`src/rtl/tdc_pkg.sv`:
```
// Shared types and default sizing for the TDC pair-difference measurement path.
package tdc_pkg;

    localparam int TDC_DW   = 37;
    localparam int TDC_TMO  = 4095;
    localparam int TDC_SEQW = 8;

    typedef enum logic [2:0] {
        ST_IDLE   = 3'd0,
        ST_REQ_A  = 3'd1,
        ST_WAIT_A = 3'd2,
        ST_REQ_B  = 3'd3,
        ST_WAIT_B = 3'd4,
        ST_EMIT   = 3'd5
    } sched_st_t;

    // The wait counter only has to reach TMO-1 before the timeout fires.
    function automatic int tmo_cnt_width(input int tmo);
        return (tmo < 3) ? 1 : $clog2(tmo);
    endfunction

endpackage

```
`src/rtl/tdc_tick_sync.sv`:
```
// Three-flop synchronizer for a slow strobe from another clock domain,
// producing a one-cycle pulse on each synchronized rising edge.
module tdc_tick_sync
    import tdc_pkg::*;
(
    input  logic clk,
    input  logic rst,
    input  logic strobe_i,
    output logic pulse_o
);

    logic s1_q;
    logic s2_q;
    logic s3_q;

    always_ff @(posedge clk or posedge rst) begin
        if (rst) begin
            s1_q <= 1'b0;
            s2_q <= 1'b0;
            s3_q <= 1'b0;
        end else begin
            s1_q <= strobe_i;
            s2_q <= s1_q;
            s3_q <= s2_q;
        end
    end

    assign pulse_o = s2_q & ~s3_q;

endmodule

```
`src/rtl/tdc_pair_sched.sv`:
```
// Measurement scheduler: per strobe tick, requests a reference then a sample
// conversion and emits both results as one tagged pair.
//
//   state   | meaning
//   --------+-----------------------------------------------------------
//   IDLE    | waiting for a tick while enabled
//   REQ_A   | reference request issued, wait counter cleared
//   WAIT_A  | waiting for the reference result (bounded by TMO)
//   REQ_B   | sample request issued, wait counter cleared
//   WAIT_B  | waiting for the sample result (bounded by TMO)
//   EMIT    | pair presented downstream, tag advances
module tdc_pair_sched
    import tdc_pkg::*;
#(
    parameter int DW   = TDC_DW,
    parameter int TMO  = TDC_TMO,
    parameter int SEQW = TDC_SEQW
) (
    input  logic            clk,
    input  logic            rst,
    input  logic            clk_10k,
    input  logic            en,
    input  logic            dval,
    input  logic [DW-1:0]   mlt,
    output logic            meas_req,
    output logic            meas_sel,
    output logic            pair_dval,
    output logic [DW-1:0]   ref_data,
    output logic [DW-1:0]   smp_data,
    output logic [SEQW-1:0] seq,
    output logic            tmo_err,
    output logic [SEQW-1:0] ovr_cnt,
    output logic            busy
);

    localparam int              TW       = tmo_cnt_width(TMO);
    localparam logic [TW-1:0]   TMO_LAST = TW'(TMO - 1);
    localparam logic [SEQW-1:0] OVR_MAX  = '1;

    logic            tick_p;
    sched_st_t       state_q;
    logic [TW-1:0]   tmo_q;
    logic [DW-1:0]   a_q;
    logic [SEQW-1:0] seq_cnt_q;
    logic            meas_req_q;
    logic            meas_sel_q;
    logic            pair_dval_q;
    logic [DW-1:0]   ref_data_q;
    logic [DW-1:0]   smp_data_q;
    logic [SEQW-1:0] seq_q;
    logic            tmo_err_q;
    logic [SEQW-1:0] ovr_cnt_q;
    logic            busy_q;

    tdc_tick_sync u_tick (
        .clk      (clk),
        .rst      (rst),
        .strobe_i (clk_10k),
        .pulse_o  (tick_p)
    );

    // Outputs are set on the transition into a state so they are visible
    // during that state, which keeps the tick-to-pair latency at 5 cycles.
    always_ff @(posedge clk or posedge rst) begin
        if (rst) begin
            state_q     <= ST_IDLE;
            tmo_q       <= '0;
            a_q         <= '0;
            seq_cnt_q   <= '0;
            meas_req_q  <= 1'b0;
            meas_sel_q  <= 1'b0;
            pair_dval_q <= 1'b0;
            ref_data_q  <= '0;
            smp_data_q  <= '0;
            seq_q       <= '0;
            tmo_err_q   <= 1'b0;
            ovr_cnt_q   <= '0;
            busy_q      <= 1'b0;
        end else begin
            meas_req_q  <= 1'b0;
            pair_dval_q <= 1'b0;
            tmo_err_q   <= 1'b0;

            if (tick_p && (state_q != ST_IDLE) && (ovr_cnt_q != OVR_MAX)) begin
                ovr_cnt_q <= ovr_cnt_q + 1'b1;
            end

            case (state_q)
                ST_IDLE: begin
                    if (tick_p && en) begin
                        state_q    <= ST_REQ_A;
                        meas_req_q <= 1'b1;
                        meas_sel_q <= 1'b0;
                        busy_q     <= 1'b1;
                    end
                end

                ST_REQ_A: begin
                    tmo_q   <= '0;
                    state_q <= ST_WAIT_A;
                end

                ST_WAIT_A: begin
                    if (dval) begin
                        a_q        <= mlt;
                        state_q    <= ST_REQ_B;
                        meas_req_q <= 1'b1;
                        meas_sel_q <= 1'b1;
                    end else if (tmo_q == TMO_LAST) begin
                        state_q   <= ST_IDLE;
                        tmo_err_q <= 1'b1;
                        busy_q    <= 1'b0;
                    end else begin
                        tmo_q <= tmo_q + 1'b1;
                    end
                end

                ST_REQ_B: begin
                    tmo_q   <= '0;
                    state_q <= ST_WAIT_B;
                end

                ST_WAIT_B: begin
                    if (dval) begin
                        ref_data_q  <= a_q;
                        smp_data_q  <= mlt;
                        seq_q       <= seq_cnt_q;
                        pair_dval_q <= 1'b1;
                        state_q     <= ST_EMIT;
                    end else if (tmo_q == TMO_LAST) begin
                        a_q       <= '0;
                        state_q   <= ST_IDLE;
                        tmo_err_q <= 1'b1;
                        busy_q    <= 1'b0;
                    end else begin
                        tmo_q <= tmo_q + 1'b1;
                    end
                end

                ST_EMIT: begin
                    seq_cnt_q <= seq_cnt_q + 1'b1;
                    state_q   <= ST_IDLE;
                    busy_q    <= 1'b0;
                end

                default: begin
                    state_q <= ST_IDLE;
                    busy_q  <= 1'b0;
                end
            endcase
        end
    end

    assign meas_req  = meas_req_q;
    assign meas_sel  = meas_sel_q;
    assign pair_dval = pair_dval_q;
    assign ref_data  = ref_data_q;
    assign smp_data  = smp_data_q;
    assign seq       = seq_q;
    assign tmo_err   = tmo_err_q;
    assign ovr_cnt   = ovr_cnt_q;
    assign busy      = busy_q;

endmodule

```
`config.mk`:
```
export PLATFORM = ihp-sg13g2
export DESIGN_NAME = tdc_pair_sched
export DESIGN_NICKNAME = d
export VERILOG_FILES = /design/src/rtl/tdc_pkg.sv /design/src/rtl/tdc_tick_sync.sv /design/src/rtl/tdc_pair_sched.sv
export SDC_FILE = /design/constraint.sdc
export NUM_CORES = 1
export LEC_CHECK = 0
export BUFFER_PORTS_ARGS = -buffer_cell sg13g2_buf_2
export CORE_ASPECT_RATIO = 1.75
export CORE_MARGIN = 20
export CORE_UTILIZATION = 59
export DETAILED_ROUTE_END_ITERATION = 7
export PLACE_DENSITY_LB_ADDON = 0.12
export SYNTH_ARGS = -nofsm -noshare
export SYNTH_HDL_FRONTEND = slang
export SYNTH_SLANG_ARGS = --single-unit
export TNS_END_PERCENT = 100
```
`constraint.sdc`:
```
create_clock -name clk -period 4.65 [get_ports clk]
set_input_delay 0.2325 -clock clk [delete_from_list [all_inputs] [get_ports clk]]
set_output_delay 0.2325 -clock clk [all_outputs]
set_load 0.005 [all_outputs]
```
## Word level (Yosys, flattened, before mapping)

Cells that the tools add are included.

- Output and inout port bits: 95
- Word-level logic and storage cells: 77
- Flip-flop bits (word level): 158
- Input bits: 42

- Add/sub/neg operators: 3
- Eq/ne operators: 14
- Bitwise gates (word level): 3
- Reduce and logical (&&, ||, !) cells: 15
- Mux-type cells: 26

Operators with widths:

| operator | count |
|---|---|
| $mux W37 | 3 |
| $pmux W37 S2 | 1 |
| $mux W12 | 2 |
| $pmux W12 S2 | 1 |
| $add A8 B1 Y8 const B | 2 |
| $pmux W3 S5 | 1 |
| $add A12 B1 Y12 const B | 1 |
| $eq A12 B12 Y1 const B | 1 |
| $mux W3 | 4 |
| $ne A2 B2 Y1 const B | 6 |
| $mux W1 | 11 |
| $ne A8 B8 Y1 const B | 1 |
| $reduce_and A4 Y1 | 2 |
| $eq A3 B2 Y1 const B | 2 |
| $eq A3 B3 Y1 const B | 2 |
| $reduce_and A3 Y1 | 2 |
| $reduce_bool A2 Y1 | 3 |
| $pmux W1 S2 | 2 |
| $reduce_or A2 Y1 | 2 |
| $eq A3 B1 Y1 const B | 1 |
| $logic_and A1 B1 Y1 | 3 |
| $logic_not A3 Y1 | 1 |
| $pmux W1 S3 | 1 |
| $reduce_bool A3 Y1 | 1 |
| 4 further kinds | 5 |

## Depth between registers and ports, before layout

- Word-level depth: 5
- Depth in mapped cells: 8
- Depth with buffers taken out: 4

## By module

A second synthesis with hierarchy kept.

- Cells, all modules: 492
- Area total of the unflattened synthesis: 11,933.2 um^2

By module, submodules not included:

| module | cells each | seq. area each (um^2) | area an instance (um^2) | times used |
|---|---|---|---|---|
| tdc_pair_sched | 487 | 7,593.3 | 11,768.1 | 1 |
| tdc_tick_sync | 5 | 147.0 | 165.1 | 1 |

## Least setup slack after synthesis

Ideal clock, no wire load.

- Path kind: reg-to-reg
- Start point: reg tmo_q[6]
- End point: reg a_q[0]
- Path slack: 3.562 ns
- Arrival time: 0.972 ns
- Buffers on the path: 3
- Data required time: 4.533 ns
- Cell stages (with the launch flop): 8
- Clock period less this slack: 1.088 ns
- Library setup time: 0.117 ns
- Path through: dfrbpq_1 > nand4_1 > or4_1 > buf_4 > or3_1 > buf_8 > buf_8 > and2_1

- Longest elaborated chain between the ends: 3

RTL lines:

| element | line | RTL |
|---|---|---|
| from (decl) | tdc_pair_sched.sv:42 | `logic [TW-1:0] tmo_q;` |
| from (signal assigned) | tdc_pair_sched.sv:114 | `tmo_q <= tmo_q + 1'b1;` |
| from (signal assigned) | tdc_pair_sched.sv:136 | `tmo_q <= tmo_q + 1'b1;` |
| $eq A12 B12 Y1 | tdc_pair_sched.sv:130 | `end else if (tmo_q == TMO_LAST) begin` |
| $ne A2 B2 Y1 (no line) | - |  |
| $reduce_and A4 Y1 (no line) | - |  |
| to (signal assigned) | tdc_pair_sched.sv:105 | `a_q <= mlt;` |
| to (decl) | tdc_pair_sched.sv:43 | `logic [DW-1:0] a_q;` |

No other way between the ends.
A chain may end at the register's enable or synchronous reset.

## Worst setup path after layout

- Start point: reg state_q[0]
- End point: reg ref_data_q[5], in the netlist ref_data[5]

- Longest elaborated chain between the ends: 2

RTL lines:

| element | line | RTL |
|---|---|---|
| from (decl) | tdc_pair_sched.sv:41 | `sched_st_t state_q;` |
| from (signal assigned) | tdc_pair_sched.sv:66 | `state_q <= ST_IDLE;` |
| from (signal assigned) | tdc_pair_sched.sv:91 | `state_q <= ST_REQ_A;` |
| from (signal assigned) | tdc_pair_sched.sv:100 | `state_q <= ST_WAIT_A;` |
| $eq A3 B3 Y1 | tdc_pair_sched.sv:88 | `case (state_q)` |
| $reduce_and A2 Y1 (no line) | - |  |
| to (signal assigned) | tdc_pair_sched.sv:125 | `ref_data_q <= a_q;` |
| to (decl) | tdc_pair_sched.sv:48 | `logic [DW-1:0] ref_data_q;` |

No other way between the ends.

==> metrics <==
count leader, synth=dfrbpq_1; Die W=around 150 µm; core area=0.02000 mm²; CTS max path bufs=3; Synth Cell Area=0.01211 mm²; TritonCTS clock tree=built; vias in the first global route=between 4k and 5k; Yosys cell types=33; Clk pin slew, worst setup/hold paths=20 ps; peak fanout along the critical path=8; Avg Cell Area, Syn=25.03 µm²; Iteration-0 DRC Markers=158; maximum VDD drop=about 0.0026 V; Placement Cell Area=between 0.01 and 0.015 mm²; post-synthesis sequential area ratio=between 60% and 70%; Slew Limit Headroom=81.99%; failing checks=max-fanout violations; clock latency at the later pin of the worst-skew pair=370 ps; Mapped Cells=slightly below 500; Max Cap Violations=0; Tmin final=approximately 1800 ps; setup ws final=between 2000 and 3000 ps; H-tree Lvls=5; Nets=740; CP required=between 4000 and 5000 ps; top cells by instance count after synthesis=158 x dfrbpq_1, 122 x mux2_1, 40 x and2_1; Final Core Density=approximately 74%; skew final=roughly 10 ps; top cell type's share of synthesized area=approximately 64%; Crit Path Class=flop to flop; DRC viols=0; clock sink count=158; root buffer cell=buf_8; Die Ht=229.6 µm; initial antenna violation count=0; Crit. End Element=flop; Fin Hold WS=just under 70 ps; per-cell routed wire length=30.21 µm; post-route cell area=~0.015 mm²; Startpoint Class=flop; ant diodes=0; Vias/cell=around 6.0; largest net degree at the start of global routing=17; Post-CTS Setup Inserts=0; Tot GR Track Use=under 10%; FILL cells=slightly below 800; hold_buf cts=1; vias=~4.2k; most frequently used flop master after synthesis=dfrbpq_1; Setup TNS=0 ps; Yosys top cell by area=dfrbpq_1; IO buf count=around 140; final hold vios=0; ranking of synthesized cells by area=dfrbpq_1 64%, mux2_1 18%, and2_1 3.0%; first-pass GRT wire length=approximately 33000 µm; total wire length=~21000 µm; # resized after CTS=0; Post-DRT Antenna Nets=0; overall die area=between 0.03 and 0.04 mm²; hold crit path type=primary input to flop; DP HPWL=about 16000 µm; Worst-Margin Slew=around 450 ps; Setup Viol. Count Final=0; gr ovfl total=0; part of the cycle the worst path needs=39.67%; drt pass-1 iters=4; Critical Path AT=between 2000 and 2500 ps; fraction of layout cells with a size suffix above 1=a little over a quarter; CTS buffer count=49; dpl ws=roughly 2800 ps; warnings from Yosys=1; Initial Utilization=about three fifths; io pins=between 100 and 150; max-fanout violation count=1; Placer Congestion=approximately 0.54; Rows=between 40 and 50; status=finished with violations; num tapcells=0; pwr dens=roughly 350 mW/mm²; Synth Register Bits=158; RSZ-0062 raised after global routing=false; Syn Nets=around 530; Leak=about 460 nW; area grow syn2layout=22.21%; fmax=around 540 MHz; max-slew violation count=0
==> kinds of logic after synthesis <==
logic type | share of synthesized area [%]
AO/OA/AOI/OAI | 2.126
multiplexers | 18.27
XOR/XNOR | 2.276
flip-flops | 63.89
buffers and inverters | 4.598
AND/OR/NAND/NOR | 8.836
==> through the flow <==
| step | total power, mW | cells |
|---|---|---|
| floorplan | 3.312 | 484 |
| global placement | 3.652 | 646 |
| detailed placement | 3.685 | 646 |
| CTS | 5.160 | 698 |
| global route | 5.330 | 698 |
| finish | 5.129 | 698 |
==> worst max-delay path, cell delays in order, from the launching register on <==
cell and delay [ps]:
dfrbpq_1 270, nor2_2 100, nand3_1 110, buf_1 150
buf_1 210, buf_1 220, buf_1 210, buf_1 240
mux2_1 210
==> path summary, 6_finish.rpt <==
path | from | to | slack (ps) | cells past startpoint
hold / removal | mlt[20] | smp_data[20] | 70 | 2
hold reg to reg | u_tick.s1_q | u_tick.s2_q | 190 | 0
setup / recovery | state_q[0] | ref_data[5] | 2810 | 8
min in group asynchronous | rst | tmo_q[11] | 170 | 2
setup reg to reg | state_q[0] | ref_data[5] | 2810 | 8
max in group asynchronous | rst | ref_data[10] | 3340 | 7
==> area by class of cell <==
class / count / area (µm²) / share of cell area [%]
Timing Repair Buffer: 193 / 1657 / 11.19
Sequential cell: 158 / 7740 / 52.28
Multi-Input combinational cell: 282 / 3818 / 25.78
Clock inverter: 2 / 10.89 / 0.07353
Inverter: 14 / 76.20 / 0.5147
Clock buffer: 49 / 1504 / 10.16
==> sequential cells by signal (all words and copies together), names as in the netlist <==
register and cells:
seq_cnt_q 8, u_tick.s3_q 1, ref_data 37, busy 1, u_tick.s1_q 1, a_q 37
meas_sel 1, tmo_q 12, smp_data 37, pair_dval 1, u_tick.s2_q 1, tmo_err 1
ovr_cnt 8, meas_req 1, seq 8, state_q 3
==> cells in the final DEF (no fill, tap or decap) <==
cell type,count
xor2_1,7
a22oi_1,1
buf_16,16
nand4_1,8
o21ai_1,12
nand2b_1,6
nor3_1,5
a221oi_1,3
dlygate4sd3_1,1
nor2b_2,1
a21o_1,2
xnor2_1,12
or4_1,1
and2_1,40
nor2_1,12
inv_1,16
dfrbpq_1,158
a21oi_1,6
nand3b_1,1
nor2b_1,3
or2_1,2
nor4_1,2
nand2_1,16
mux2_1,122
nand3_1,9
buf_8,33
and4_1,2
nor2_2,1
a21oi_2,1
or3_1,5
and3_1,2
buf_2,136
buf_1,56
==> per-layer routing <==
layer	track usage, %	routed length (µm)
Metal2	22.43	11710
Metal3	13.18	9085
Metal4	0.1098	296
Metal5	0	0
==> power breakdown <==
| group | switching, mW | total, mW | internal [mW] |
|---|---|---|---|
| clock | 0.445 | 1.47 | 1.02 |
| combinational | 0.331 | 0.890 | 0.559 |
| sequential | 0.204 | 2.77 | 2.57 |
| total | 0.980 | 5.13 | 4.15 |
No activity file was read; power rests on OpenSTA's default activity.
